**src/rtl/dma_desc_sched.sv**
```systemverilog
// Descriptor scheduler: round-robin push of requester descriptors into an external 48b FIFO,
// and a pop FSM that hands one descriptor at a time to the DMA engine and routes completions back.
module dma_desc_sched #(
  parameter int NUM_REQ    = 2,
  parameter int FIFO_DEPTH = 8
) (
  input  logic                   clk,
  input  logic                   rst_n,
  input  logic [NUM_REQ-1:0]     i_req_valid,
  input  logic [NUM_REQ*48-1:0]  i_req_desc,
  output logic [NUM_REQ-1:0]     o_req_ready,
  output logic                   o_fifo_wr_en,
  output logic [47:0]            o_fifo_din,
  input  logic                   i_fifo_full,
  output logic                   o_fifo_rd_en,
  input  logic [47:0]            i_fifo_dout,
  input  logic                   i_fifo_empty,
  output logic                   o_dma_valid,
  output logic [47:0]            o_dma_desc,
  output logic [1:0]             o_dma_id,
  input  logic                   i_dma_ready,
  input  logic                   i_dma_done,
  output logic [NUM_REQ-1:0]     o_done_vec,
  output logic [NUM_REQ-1:0]     o_drop_vec,
  output logic [7:0]             o_stray_cnt,
  output logic [1:0]             o_dbg_state
);
  // Handshakes: a transfer happens on a rising edge where valid & ready are both 1; the
  // offering side holds data stable until then (requesters -> grant, o_dma_valid -> i_dma_ready).

  typedef enum logic [1:0] {S_IDLE = 2'd0, S_ISSUE = 2'd1, S_WAIT_DONE = 2'd2} state_t;

  localparam int CW = $clog2(FIFO_DEPTH + 1);
  localparam int IW = $clog2(FIFO_DEPTH);

  function automatic logic [1:0] wrap_inc(input logic [1:0] p, input int k);
    int s;
    s = int'(p) + k;
    if (s >= NUM_REQ) s = s - NUM_REQ;
    return 2'(s);
  endfunction

  function automatic logic [NUM_REQ-1:0] onehot(input logic [1:0] idx);
    logic [NUM_REQ-1:0] v;
    v = '0;
    for (int i = 0; i < NUM_REQ; i++) begin
      if (idx == 2'(i)) v[i] = 1'b1;
    end
    return v;
  endfunction

  state_t          r_state, w_next_state;
  logic [1:0]      r_rr_ptr;
  logic [1:0]      r_idq [FIFO_DEPTH];
  logic [CW-1:0]   r_idq_cnt;
  logic            r_dma_valid;
  logic [47:0]     r_dma_desc;
  logic [1:0]      r_dma_id;
  logic [NUM_REQ-1:0] r_done_vec, r_drop_vec;
  logic [7:0]      r_stray_cnt;

  logic [3:0]      w_valid;
  logic [47:0]     w_desc [4];
  logic            w_grant;
  logic [1:0]      w_winner;
  logic [47:0]     w_win_desc;
  logic            w_win_zero;
  logic            w_fifo_rd;
  logic            w_push, w_pop;
  logic [IW-1:0]   w_wr_idx;

  // Pad requester inputs to four slots so the 2-bit winner index is always in range.
  assign w_valid = 4'(i_req_valid);
  for (genvar g = 0; g < 4; g++) begin : g_desc
    if (g < NUM_REQ) begin : g_on
      assign w_desc[g] = i_req_desc[48*g +: 48];
    end else begin : g_off
      assign w_desc[g] = '0;
    end
  end

  // Scan from the farthest slot back to the nearest so the nearest valid index after rr_ptr wins.
  always_comb begin
    w_grant  = 1'b0;
    w_winner = '0;
    if (rst_n && !i_fifo_full) begin
      for (int k = NUM_REQ; k >= 1; k--) begin
        if (w_valid[wrap_inc(r_rr_ptr, k)]) begin
          w_grant  = 1'b1;
          w_winner = wrap_inc(r_rr_ptr, k);
        end
      end
    end
  end

  assign w_win_desc   = w_desc[w_winner];
  assign w_win_zero   = (w_win_desc[47:32] == 16'd0);
  assign o_req_ready  = w_grant ? onehot(w_winner) : '0;
  assign o_fifo_wr_en = w_grant && !w_win_zero;
  assign o_fifo_din   = o_fifo_wr_en ? w_win_desc : '0;

  always_comb begin
    w_next_state = r_state;
    w_fifo_rd    = 1'b0;
    case (r_state)
      S_IDLE: begin
        if (!i_fifo_empty) begin
          w_fifo_rd    = 1'b1;
          w_next_state = S_ISSUE;
        end
      end
      S_ISSUE:     if (i_dma_ready) w_next_state = S_WAIT_DONE;
      S_WAIT_DONE: if (i_dma_done)  w_next_state = S_IDLE;
      default:     w_next_state = S_IDLE;
    endcase
  end

  assign o_fifo_rd_en = w_fifo_rd && rst_n;

  always_ff @(posedge clk or negedge rst_n) begin
    if (!rst_n) begin
      r_state     <= S_IDLE;
      r_rr_ptr    <= 2'(NUM_REQ - 1);
      r_dma_valid <= 1'b0;
      r_dma_desc  <= '0;
      r_dma_id    <= '0;
      r_done_vec  <= '0;
      r_drop_vec  <= '0;
      r_stray_cnt <= '0;
    end else begin
      r_state    <= w_next_state;
      r_done_vec <= '0;
      r_drop_vec <= '0;
      if (w_grant) begin
        r_rr_ptr <= w_winner;
        if (w_win_zero) r_drop_vec <= onehot(w_winner);
      end
      if (w_fifo_rd) begin
        r_dma_valid <= 1'b1;
        r_dma_desc  <= i_fifo_dout;
        r_dma_id    <= r_idq[0];
      end else if (r_state == S_ISSUE && i_dma_ready) begin
        r_dma_valid <= 1'b0;
      end
      if (i_dma_done) begin
        if (r_state == S_WAIT_DONE) r_done_vec <= onehot(r_dma_id);
        else if (r_stray_cnt != 8'hFF) r_stray_cnt <= r_stray_cnt + 8'd1;
      end
    end
  end

  // ID queue tracks FIFO occupancy one-for-one; on push+pop the new entry lands one slot lower.
  assign w_push   = o_fifo_wr_en;
  assign w_pop    = o_fifo_rd_en;
  assign w_wr_idx = w_pop ? IW'(r_idq_cnt - CW'(1)) : IW'(r_idq_cnt);

  always_ff @(posedge clk or negedge rst_n) begin
    if (!rst_n) begin
      r_idq_cnt <= '0;
      for (int i = 0; i < FIFO_DEPTH; i++) r_idq[i] <= '0;
    end else begin
      if (w_pop) begin
        for (int i = 0; i < FIFO_DEPTH - 1; i++) r_idq[i] <= r_idq[i+1];
        r_idq[FIFO_DEPTH-1] <= '0;
      end
      if (w_push) r_idq[w_wr_idx] <= w_winner;
      r_idq_cnt <= r_idq_cnt + CW'(w_push) - CW'(w_pop);
    end
  end

  assign o_dma_valid = r_dma_valid;
  assign o_dma_desc  = r_dma_desc;
  assign o_dma_id    = r_dma_id;
  assign o_done_vec  = r_done_vec;
  assign o_drop_vec  = r_drop_vec;
  assign o_stray_cnt = r_stray_cnt;
  assign o_dbg_state = r_state;

endmodule

```
**config.mk**
```make
export PLATFORM = ihp-sg13g2
export DESIGN_NAME = dma_desc_sched
export DESIGN_NICKNAME = d
export VERILOG_FILES = /design/src/rtl/dma_desc_sched.sv
export SDC_FILE = /design/constraint.sdc
export NUM_CORES = 1
export LEC_CHECK = 0
export ABC_CLOCK_PERIOD_IN_PS = 1400
export BUFFER_PORTS_ARGS = -buffer_cell sg13g2_buf_2
export CELL_PAD_IN_SITES_DETAIL_PLACEMENT = 2
export CELL_PAD_IN_SITES_GLOBAL_PLACEMENT = 2
export CORE_MARGIN = 24
export CORE_UTILIZATION = 25
export CTS_CLUSTER_SIZE = 5
export DETAILED_ROUTE_END_ITERATION = 16
export HOLD_SLACK_MARGIN = 0.05
export PLACE_DENSITY_LB_ADDON = 0.1
export SETUP_SLACK_MARGIN = 0.2
export SLEW_MARGIN = 30
export SYNTH_ARGS = -nofsm -noshare
export SYNTH_HDL_FRONTEND = slang
export SYNTH_SLANG_ARGS = --single-unit
```
**constraint.sdc**
```tcl
create_clock -name clk -period 1.4 [get_ports clk]
set_clock_uncertainty 0.15 [all_clocks]
set_input_delay 0.21 -clock clk [delete_from_list [all_inputs] [get_ports clk]]
set_output_delay 0.21 -clock clk [all_outputs]
set_load 0.03 [all_outputs]
```
==> results.py, run 1 <==
metrics = {
    "sta": {
        "drv_fanout": 1,
        "hold_ws_ns": 0.0849,
        "worstMarginPinSlew_ns": 0.233,
        "rsz0062_at_grt": "yes",
        "min_period_ns": 1.65,
        "setup_ws_ns": -0.255,
        "hold_violations": 0,
        "slew_violations": 0,
        "finalSetupViolCount": 73,
        "relSlewSlack": 0.907,
        "final.period_utilization": 1.18,
        "max_freq_mhz": 604,
    },
    "run_status": {
        "status": "finished, violations left",
        "violations": "fanout limit, setup timing",
    },
    "placement": {
        "pre_cts_ws_ns": -0.264,
        "port_buffers": 268,
        "dp.final_hpwl_microns": 25300,
        "place.gp.congestion": 0.618,
    },
    "detailed_routing": {
        "via_per_inst": 5.36,
        "drtAntennaViolNets": 0,
        "drt_wl_total_microns": 34400,
        "metal2_length_microns": 18200,
        "wl_metal4_microns": 124,
        "drt_iter0_markers": 152,
        "routedWlPerCell_microns": 37.0,
        "drt_first_pass_iters": 4,
        "wl_metal3_microns": 16100,
        "drc": 0,
        "top_layer": "Metal4",
        "vias": 4983,
    },
    "worst_setup_path": {
        "max_stage_delay_ns": 0.19,
        "slowest_stage": "dfrbpq_2",
        "crit_top_cell": "buf_16",
        "setup.worst_path.class": "reg2out",
        "crit_chain": "nand2b_1 > nand2b_2 > inv_4 > a22oi_1 > buf_2 > buf_16 > buf_16 > a21oi_2 > buf_8",
        "ff2ff_path_depth": 12,
        "worstPathRequired_ns": 1.04,
        "start_kind": "register",
        "arrival_ns": 1.29,
        "regToRegSetupSlack_ns": -0.20,
        "r2r_end": "r_idq[4]",
        "critPathMaxFanout": 8,
        "reg2reg_from": "r_rr_ptr[0]",
        "setup.worst_path.end_class": "primary output",
    },
    "final_layout": {
        "final_cell_mix": "buf_2 (239), nand2_1 (111), buf_1 (89), dfrbpq_1 (82), buf_8 (79)",
        "n_antenna_cell": 0,
        "final_nets": 1073,
        "area_growth_pct": 97.5,
        "final_layout_size_suffix_gt1_frac": 0.484,
        "layout_commonest_cell": "buf_2",
        "final_util": 0.507,
    },
    "floorplan": {
        "die_x_microns": 226,
        "core_sq_mm": 0.0310,
        "ios": 269,
        "nWellTaps": 0,
        "dieHeight_microns": 226,
        "die_area_sq_mm": 0.0512,
        "start_util": 0.257,
        "rows": 46,
    },
    "clocking": {
        "clock_latency_ns": 0.30,
        "clockRootBuffer": "buf_8",
        "htreeDepth": 4,
        "cts_tree": "done",
        "cts_made_buffers": 17,
        "path_clk_slew_ns": 0.03,
        "clockBufferDepth": 2,
        "cts_sinks": 85,
    },
    "min_path": {
        "min_path_type": "in2reg",
        "worstHoldStart": "i_fifo_empty",
        "min_to": "o_dbg_state[0]",
        "hold_depth": 5,
    },
    "grt": {
        "grt_first_pass_wirelength_microns": 48300,
        "grt_overflow": 0,
        "antenna_found_initial": 0,
        "grt_max_degree": 17,
        "grtUsageTotal": 0.0864,
        "grt_pass1_vias": 5806,
    },
    "job": {
        "maxCapViolCount": 0,
    },
    "yosys": {
        "synthCells": 446,
        "yosysWarnings": 1,
        "synth.cell_area_sq_mm": 0.00795,
        "post_synth_num_cell_types": 29,
        "syn_area_per_cell_sq_um": 17.8,
        "synthesis.nets": 598,
        "yosysSeqAreaShare": 0.524,
        "ys_ff_latch": 85,
    },
    "power_and_ir_drop": {
        "cellPowerDensity_mw_per_mm2": 796,
        "ir_worst_vdd_mv": 8.30,
        "p_leak_nw": 1120,
        "finalPower_w": 0.0125,
    },
}
## registers in the layout (all words and copies together) (netlist names)
register and count:
o_dma_id 2, r_idq_cnt 3, o_dbg_state 2, r_rr_ptr 1, o_stray_cnt 8, o_drop_vec 2
r_idq 16, o_dma_desc 48, o_dma_valid 1, o_done_vec 2
## logic make-up (layout without fill, tap and decap cells)
kind of cell    Yosys count  in the layout  share of synthesized area
simple gates            175            175                      0.183
mux                      66             66                      0.151
flops                    85             85                      0.524
buf+inv                  40            524                     0.0434
compound gates           70             70                     0.0810
xor+xnor                 10             10                     0.0183
## cell type report
class | count | area, sq um
clock buffer | 17 | 749
sequential | 85 | 4170
fill | 1839 | 15300
inverter | 9 | 79.8
multi-input combinational | 321 | 3860
clock inverter | 11 | 59.9
timing repair buffer | 487 | 6790
## worst max-delay path: cells and delay by family (launching register included)
kind	cells	cell delay [ns]
buffers and inverters	5	0.46
AO/OA/AOI/OAI	2	0.17
flip-flops	1	0.19
AND/OR/NAND/NOR	2	0.17
## metal layers
metal,track usage,vias up
Metal5,0,-
Metal1,-,2558
Metal4,0,0
Metal2,0.206,2405
Metal3,0.146,20
## synth_stat cells
cell | number | area share
a21o_1 | 1 | 0.0016
a21oi_1 | 62 | 0.071
a22oi_1 | 3 | 0.0041
and2_1 | 2 | 0.0023
and3_1 | 1 | 0.0016
buf_1 | 18 | 0.016
buf_2 | 9 | 0.010
buf_4 | 2 | 0.0037
buf_8 | 2 | 0.0059
dfrbpq_1 | 85 | 0.52
inv_1 | 7 | 0.0048
inv_2 | 1 | 0.00091
inv_4 | 1 | 0.0014
mux2_1 | 66 | 0.15
nand2_1 | 119 | 0.11
nand2_2 | 1 | 0.0014
nand2b_1 | 4 | 0.0046
nand3_1 | 7 | 0.0080
nand3b_1 | 3 | 0.0048
nand4_1 | 2 | 0.0027
nor2_1 | 12 | 0.011
nor2b_1 | 2 | 0.0023
nor3_1 | 5 | 0.0057
nor3_2 | 2 | 0.0041
nor4_1 | 11 | 0.015
nor4_2 | 4 | 0.011
o21ai_1 | 4 | 0.0046
xnor2_1 | 8 | 0.015
xor2_1 | 2 | 0.0037
## through the flow
step | instance area [sq um] | instances | TNS [ns]
floorplan | 8410 | 446 | -0.817
global placement | 11600 | 810 | -14.21
detailed placement | 11600 | 810 | -17.19
CTS | 15000 | 910 | -13.33
global route | 15700 | 930 | -23.06
finish | 15700 | 930 | -13.98
## power breakdown
part | switching, W | internal (W)
registers | 0.000463 | 0.00474
clock network | 0.000807 | 0.00173
logic | 0.00232 | 0.00243
total | 0.00359 | 0.00890
## worst max-delay path by stage
stage | endpoint | startpoint | slack (ns)
final | o_fifo_din[22] | r_rr_ptr[0] | -0.25
after global routing | o_fifo_din[18] | r_rr_ptr[0] | -0.37
after floorplan | o_fifo_din[17] | rst_n | -0.02
after CTS | o_fifo_din[0] | r_rr_ptr[0] | -0.26
after global placement | o_fifo_din[8] | i_req_desc[39] | -0.23
after detailed placement | o_fifo_din[15] | i_req_desc[86] | -0.26
## what timing repair did
action,4_1_cts,5_1_grt
hold endpoints to repair,55,0
setup endpoints to repair,122,116
setup buffers,21,20
pin swaps,16,9
resized for setup,200,55
hold buffers,51,0
Power figures use the tool's default switching activity.
==> run 2, diff against run 1 <==
PLACE_DENSITY_LB_ADDON = 0.3   (was 0.1)
==> results.py, run 2 (same netlist as run 1, synthesis figures left out) <==
metrics = {
    "sta": {
        "min_period_ns": 1.65,
        "worstMarginPinSlew_ns": 0.288,
        "final.period_utilization": 1.18,
        "relSlewSlack": 0.885,
        "rsz0062_at_grt": "yes",
        "hold_violations": 0,
        "drv_fanout": 1,
        "setup_tns_ns": -11.68,
        "setup_ws_ns": -0.251,
        "finalSetupViolCount": 66,
        "slew_violations": 0,
        "max_freq_mhz": 606,
    },
    "clocking": {
        "clockRootBuffer": "buf_8",
        "path_clk_slew_ns": 0.03,
        "cts_tree": "done",
        "clock_latency_ns": 0.30,
        "clockBufferDepth": 2,
        "htreeDepth": 4,
        "cts_made_buffers": 17,
        "cts_sinks": 85,
    },
    "placement": {
        "dp_cells": 807,
        "port_buffers": 268,
        "place.gp.congestion": 0.623,
        "dp.final_hpwl_microns": 25100,
        "dpl-instance-area_sq_mm": 0.0115,
    },
    "detailed_routing": {
        "via_per_inst": 5.64,
        "drt_iter0_markers": 227,
        "wl_metal3_microns": 17900,
        "metal2_length_microns": 19800,
        "wl_metal4_microns": 365,
        "drc": 0,
        "drtAntennaViolNets": 0,
        "drt_first_pass_iters": 4,
        "drt_wl_total_microns": 38100,
        "routedWlPerCell_microns": 41.7,
        "vias": 5145,
    },
    "final_layout": {
        "n_antenna_cell": 0,
        "final_cell_mix": "buf_2 (232), nand2_1 (92), buf_1 (83), dfrbpq_1 (81), buf_8 (73)",
        "final_layout_size_suffix_gt1_frac": 0.504,
        "instances_no_fill": 913,
        "area_growth_pct": 93.1,
        "final_nets": 1056,
        "fin_area_sq_mm": 0.0154,
        "final_util": 0.496,
        "layout_commonest_cell": "buf_2",
        "largest_reg_flops": 48,
    },
    "floorplan": {
        "core_sq_mm": 0.0310,
        "dieHeight_microns": 226,
        "rows": 46,
        "start_util": 0.257,
        "nWellTaps": 0,
        "ios": 269,
        "die_area_sq_mm": 0.0512,
        "die_x_microns": 226,
    },
    "grt": {
        "grt_pass1_vias": 5761,
        "antenna_found_initial": 0,
        "grt_max_degree": 17,
        "grt_first_pass_wirelength_microns": 50300,
        "grtUsageTotal": 0.0906,
        "grt_overflow": 0,
    },
    "worst_setup_path": {
        "setup.worst_path.end_class": "primary output",
        "start_kind": "input pin",
        "setup.worst_path.class": "in2out",
        "critPathMaxFanout": 5,
        "arrival_ns": 1.29,
        "worstPathRequired_ns": 1.04,
    },
    "power_and_ir_drop": {
        "cellPowerDensity_mw_per_mm2": 828,
        "p_leak_nw": 1140,
        "ir_worst_vdd_mv": 15.4,
    },
    "min_path": {
        "min_path_type": "in2async",
    },
    "job": {
        "maxCapViolCount": 0,
    },
    "run_status": {
        "status": "finished, violations left",
        "violations": "fanout limit, setup timing",
    },
}
-- run 2: area by class of cell --
type	count	area, sq um
clock buffer	17	749
clock inverter	11	59.9
fill	1858	15600
inverter	9	68.9
multi-input combinational	321	3950
sequential	85	4170
timing repair buffer	470	6350
-- run 2: critical path, cell delays in order --
cell and delay (ns):
buf_8 0.06, nor4_2 0.14, buf_2 0.11, nand4_1 0.14, a22oi_1 0.21, buf_4 0.19
buf_8 0.09, a21oi_2 0.04, buf_8 0.10
-- run 2: path summary, 6_finish.rpt --
check,slack [ns],depth (start not counted),start,endpoint
min,0.09,2,rst_n,o_drop_vec[0]
min reg2reg,0.13,2,r_idq[1],r_idq[1]
max in group asynchronous,0.28,5,rst_n,o_stray_cnt[3]
max,-0.25,9,i_req_desc[42],o_fifo_din[25]
max reg2reg,-0.14,9,r_rr_ptr[0],r_idq[14]
min in group clk,0.12,6,i_req_desc[80],o_drop_vec[1]
-- run 2: per-stage QoR --
step	worst slack (ns)	hold slack (ns)	power (W)
after floorplan	-0.0206	0.105	0.00725
after global placement	-0.307	0.114	0.00863
after detailed placement	-0.352	0.118	0.00875
after CTS	-0.260	0.0664	0.0118
after global routing	-0.311	0.0980	0.0132
final	-0.251	0.0932	0.0127
-- run 2: what timing repair did --
item,CTS,global route
resized for setup,185,71
hold endpoints to repair,55,0
pin swaps,16,22
hold buffers,51,0
endpoints found under the setup margin,124,126
setup buffers,9,18
-- run 2: where the power goes --
group	switching, W	internal (W)	total [W]
clock	0.000845	0.00173	0.00258
sequential	0.000544	0.00475	0.00529
combinational	0.00246	0.00239	0.00485
-- run 2: layer usage --
metal / track usage / vias up / part of all wire
Metal5: 0 / - / 0
Metal4: 0.000598 / 0 / 0.0096
Metal3: 0.154 / 63 / 0.47
Metal2: 0.213 / 2559 / 0.52
Metal1: - / 2523 / -
==> run 3, diff against run 2 <==
==> constraint.sdc (replaced) <==
create_clock -name clk -period 1.4 [get_ports clk]
set_clock_uncertainty 0.15 [all_clocks]
set_input_delay 0.07 -clock clk [delete_from_list [all_inputs] [get_ports clk]]
set_output_delay 0.07 -clock clk [all_outputs]
set_load 0.03 [all_outputs]
==> results.py, run 3 (same netlist as run 1, synthesis figures left out) <==
metrics = {
    "run_status": {
        "status": "finished, violations left",
        "violations": "hold timing, fanout limit, setup timing",
    },
    "detailed_routing": {
        "drt_wl_total_microns": 38300,
        "vias": 5140,
        "drt_first_pass_iters": 4,
        "drc": 0,
        "metal2_length_microns": 20600,
        "routedWlPerCell_microns": 41.8,
        "drt_iter0_markers": 259,
        "drtAntennaViolNets": 0,
        "wl_metal3_microns": 17100,
        "wl_metal4_microns": 544,
        "via_per_inst": 5.61,
    },
    "sta": {
        "finalSetupViolCount": 59,
        "hold_ws_ns": -0.0470,
        "drv_fanout": 1,
        "slew_violations": 0,
        "worstMarginPinSlew_ns": 0.288,
        "relSlewSlack": 0.885,
        "setup_ws_ns": -0.124,
        "rsz0062_at_grt": "yes",
        "hold_violations": 1,
        "min_period_ns": 1.52,
        "final.period_utilization": 1.09,
        "max_freq_mhz": 656,
    },
    "placement": {
        "place.gp.congestion": 0.617,
        "port_buffers": 268,
        "dp_cells": 777,
        "dp.final_hpwl_microns": 24500,
    },
    "final_layout": {
        "layout_commonest_cell": "buf_2",
        "ff_latch_area_sq_mm": 0.00417,
        "multi_input_area_sq_mm": 0.00383,
        "final_nets": 1056,
        "final_util": 0.504,
        "area_growth_pct": 96.4,
        "n_antenna_cell": 0,
        "n_fill_cell": 1857,
        "final_layout_size_suffix_gt1_frac": 0.478,
        "final_cell_mix": "buf_2 (226), nand2_1 (110), buf_1 (85), dfrbpq_1 (82), buf_8 (76)",
        "instances_no_fill": 917,
        "largest_reg_flops": 48,
    },
    "worst_setup_path": {
        "crit_chain": "buf_1 > buf_2 > a21oi_2 > a22oi_1 > buf_8 > buf_16 > buf_16 > a21oi_2 > buf_8",
        "max_stage_delay_ns": 0.18,
        "cp-startpoint": "r_rr_ptr[0]",
        "start_kind": "register",
        "setup.worst_path.class": "reg2out",
        "arrival_ns": 1.30,
        "worstPathRequired_ns": 1.18,
        "critPathMaxFanout": 8,
        "setup.worst_path.end_class": "primary output",
        "reg2reg_from": "o_dbg_state[1]",
        "slowest_stage": "dfrbpq_2",
    },
    "clocking": {
        "cts_sinks": 85,
        "htreeDepth": 4,
        "cts_tree": "done",
        "cts_made_buffers": 17,
        "clockBufferDepth": 2,
        "clock_latency_ns": 0.30,
        "path_clk_slew_ns": 0.03,
        "clockRootBuffer": "buf_8",
        "hold_buffers": 53,
    },
    "grt": {
        "grt_first_pass_wirelength_microns": 48500,
        "antenna_found_initial": 0,
        "grtUsageTotal": 0.0869,
        "grt_max_degree": 17,
        "grt_pass1_vias": 5662,
        "grt_overflow": 0,
    },
    "power_and_ir_drop": {
        "p_leak_nw": 1130,
        "cellPowerDensity_mw_per_mm2": 838,
        "finalPower_w": 0.0131,
        "ir_worst_vdd_mv": 17.8,
    },
    "floorplan": {
        "ios": 269,
        "rows": 46,
        "nWellTaps": 0,
        "dieHeight_microns": 226,
        "start_util": 0.257,
        "core_sq_mm": 0.0310,
        "die_area_sq_mm": 0.0512,
        "die_x_microns": 226,
    },
    "job": {
        "maxCapViolCount": 0,
    },
    "min_path": {
        "worstHoldStart": "i_req_desc[95]",
        "min_path_type": "in2reg",
    },
}
## run 3: cell count changes in the layout (fill, tap and decap cells not counted), moves of 6 or more
cell	before	now
nor4_2	13	5
nand2_1	92	110
buf_4	11	5
nand2_2	28	10
buf_2	232	226
nor4_1	2	10
buf_16	37	46
## run 3: layer usage
metal	vias to the layer above	GRT usage	part of all wire
Metal2	2544	0.206	0.54
Metal4	2	0.00145	0.014
Metal3	61	0.146	0.45
Metal5	-	0	0.00037
Metal1	2533	-	-
## run 3: cell type report
| type | count | area share |
|---|---|---|
| Multi-Input combinational cell | 321 | 0.245 |
| Timing Repair Buffer | 470 | 0.430 |
| Inverter | 9 | 0.00465 |
| Clock inverter | 11 | 0.00383 |
| Clock buffer | 21 | 0.0499 |
| Sequential cell | 85 | 0.267 |
## run 3: per-stage QoR
stage | setup slack [ns] | setup TNS [ns] | cell area (sq um)
5_1_grt | -0.186 | -8.69 | 15600
3_3_place_gp | -0.0756 | -2.56 | 11200
6_report | -0.124 | -4.92 | 15600
3_5_place_dp | -0.134 | -4.90 | 11200
4_1_cts | -0.156 | -6.80 | 14300
2_1_floorplan | 0.0468 | 0 | 8220
## run 3: worst paths after layout
kind                             endpoint  slack, ns  cells past startpoint
max in group asynchronous  o_stray_cnt[3]       0.32                      5
hold / removal              o_drop_vec[1]      -0.05                      5
setup / recovery           o_fifo_din[17]      -0.12                      9
min in group asynchronous  o_dma_desc[24]       0.15                      3
setup reg to reg                r_idq[15]      -0.08                      8
hold reg to reg                 r_idq[11]       0.14                      2
## run 3: report_power, final
group	internal, W	total, W	switching, W
combinational	0.00262	0.00514	0.00252
clock	0.00177	0.00264	0.000869
sequential	0.00474	0.00530	0.000561
## run 3: timing repair
action                                  CTS  global route
pin swaps                                11            19
endpoints found under the setup margin  118           116
gates cloned                              0             0
gates resized for setup                 185            96
hold endpoints to repair                 64             1
setup buffers                            17            38
## run 3: worst max-delay path, delay by kind of cell (launching register included)
family / cells / cell delay, ns
compound gates: 3 / 0.30
buf+inv: 6 / 0.53
flops: 1 / 0.18
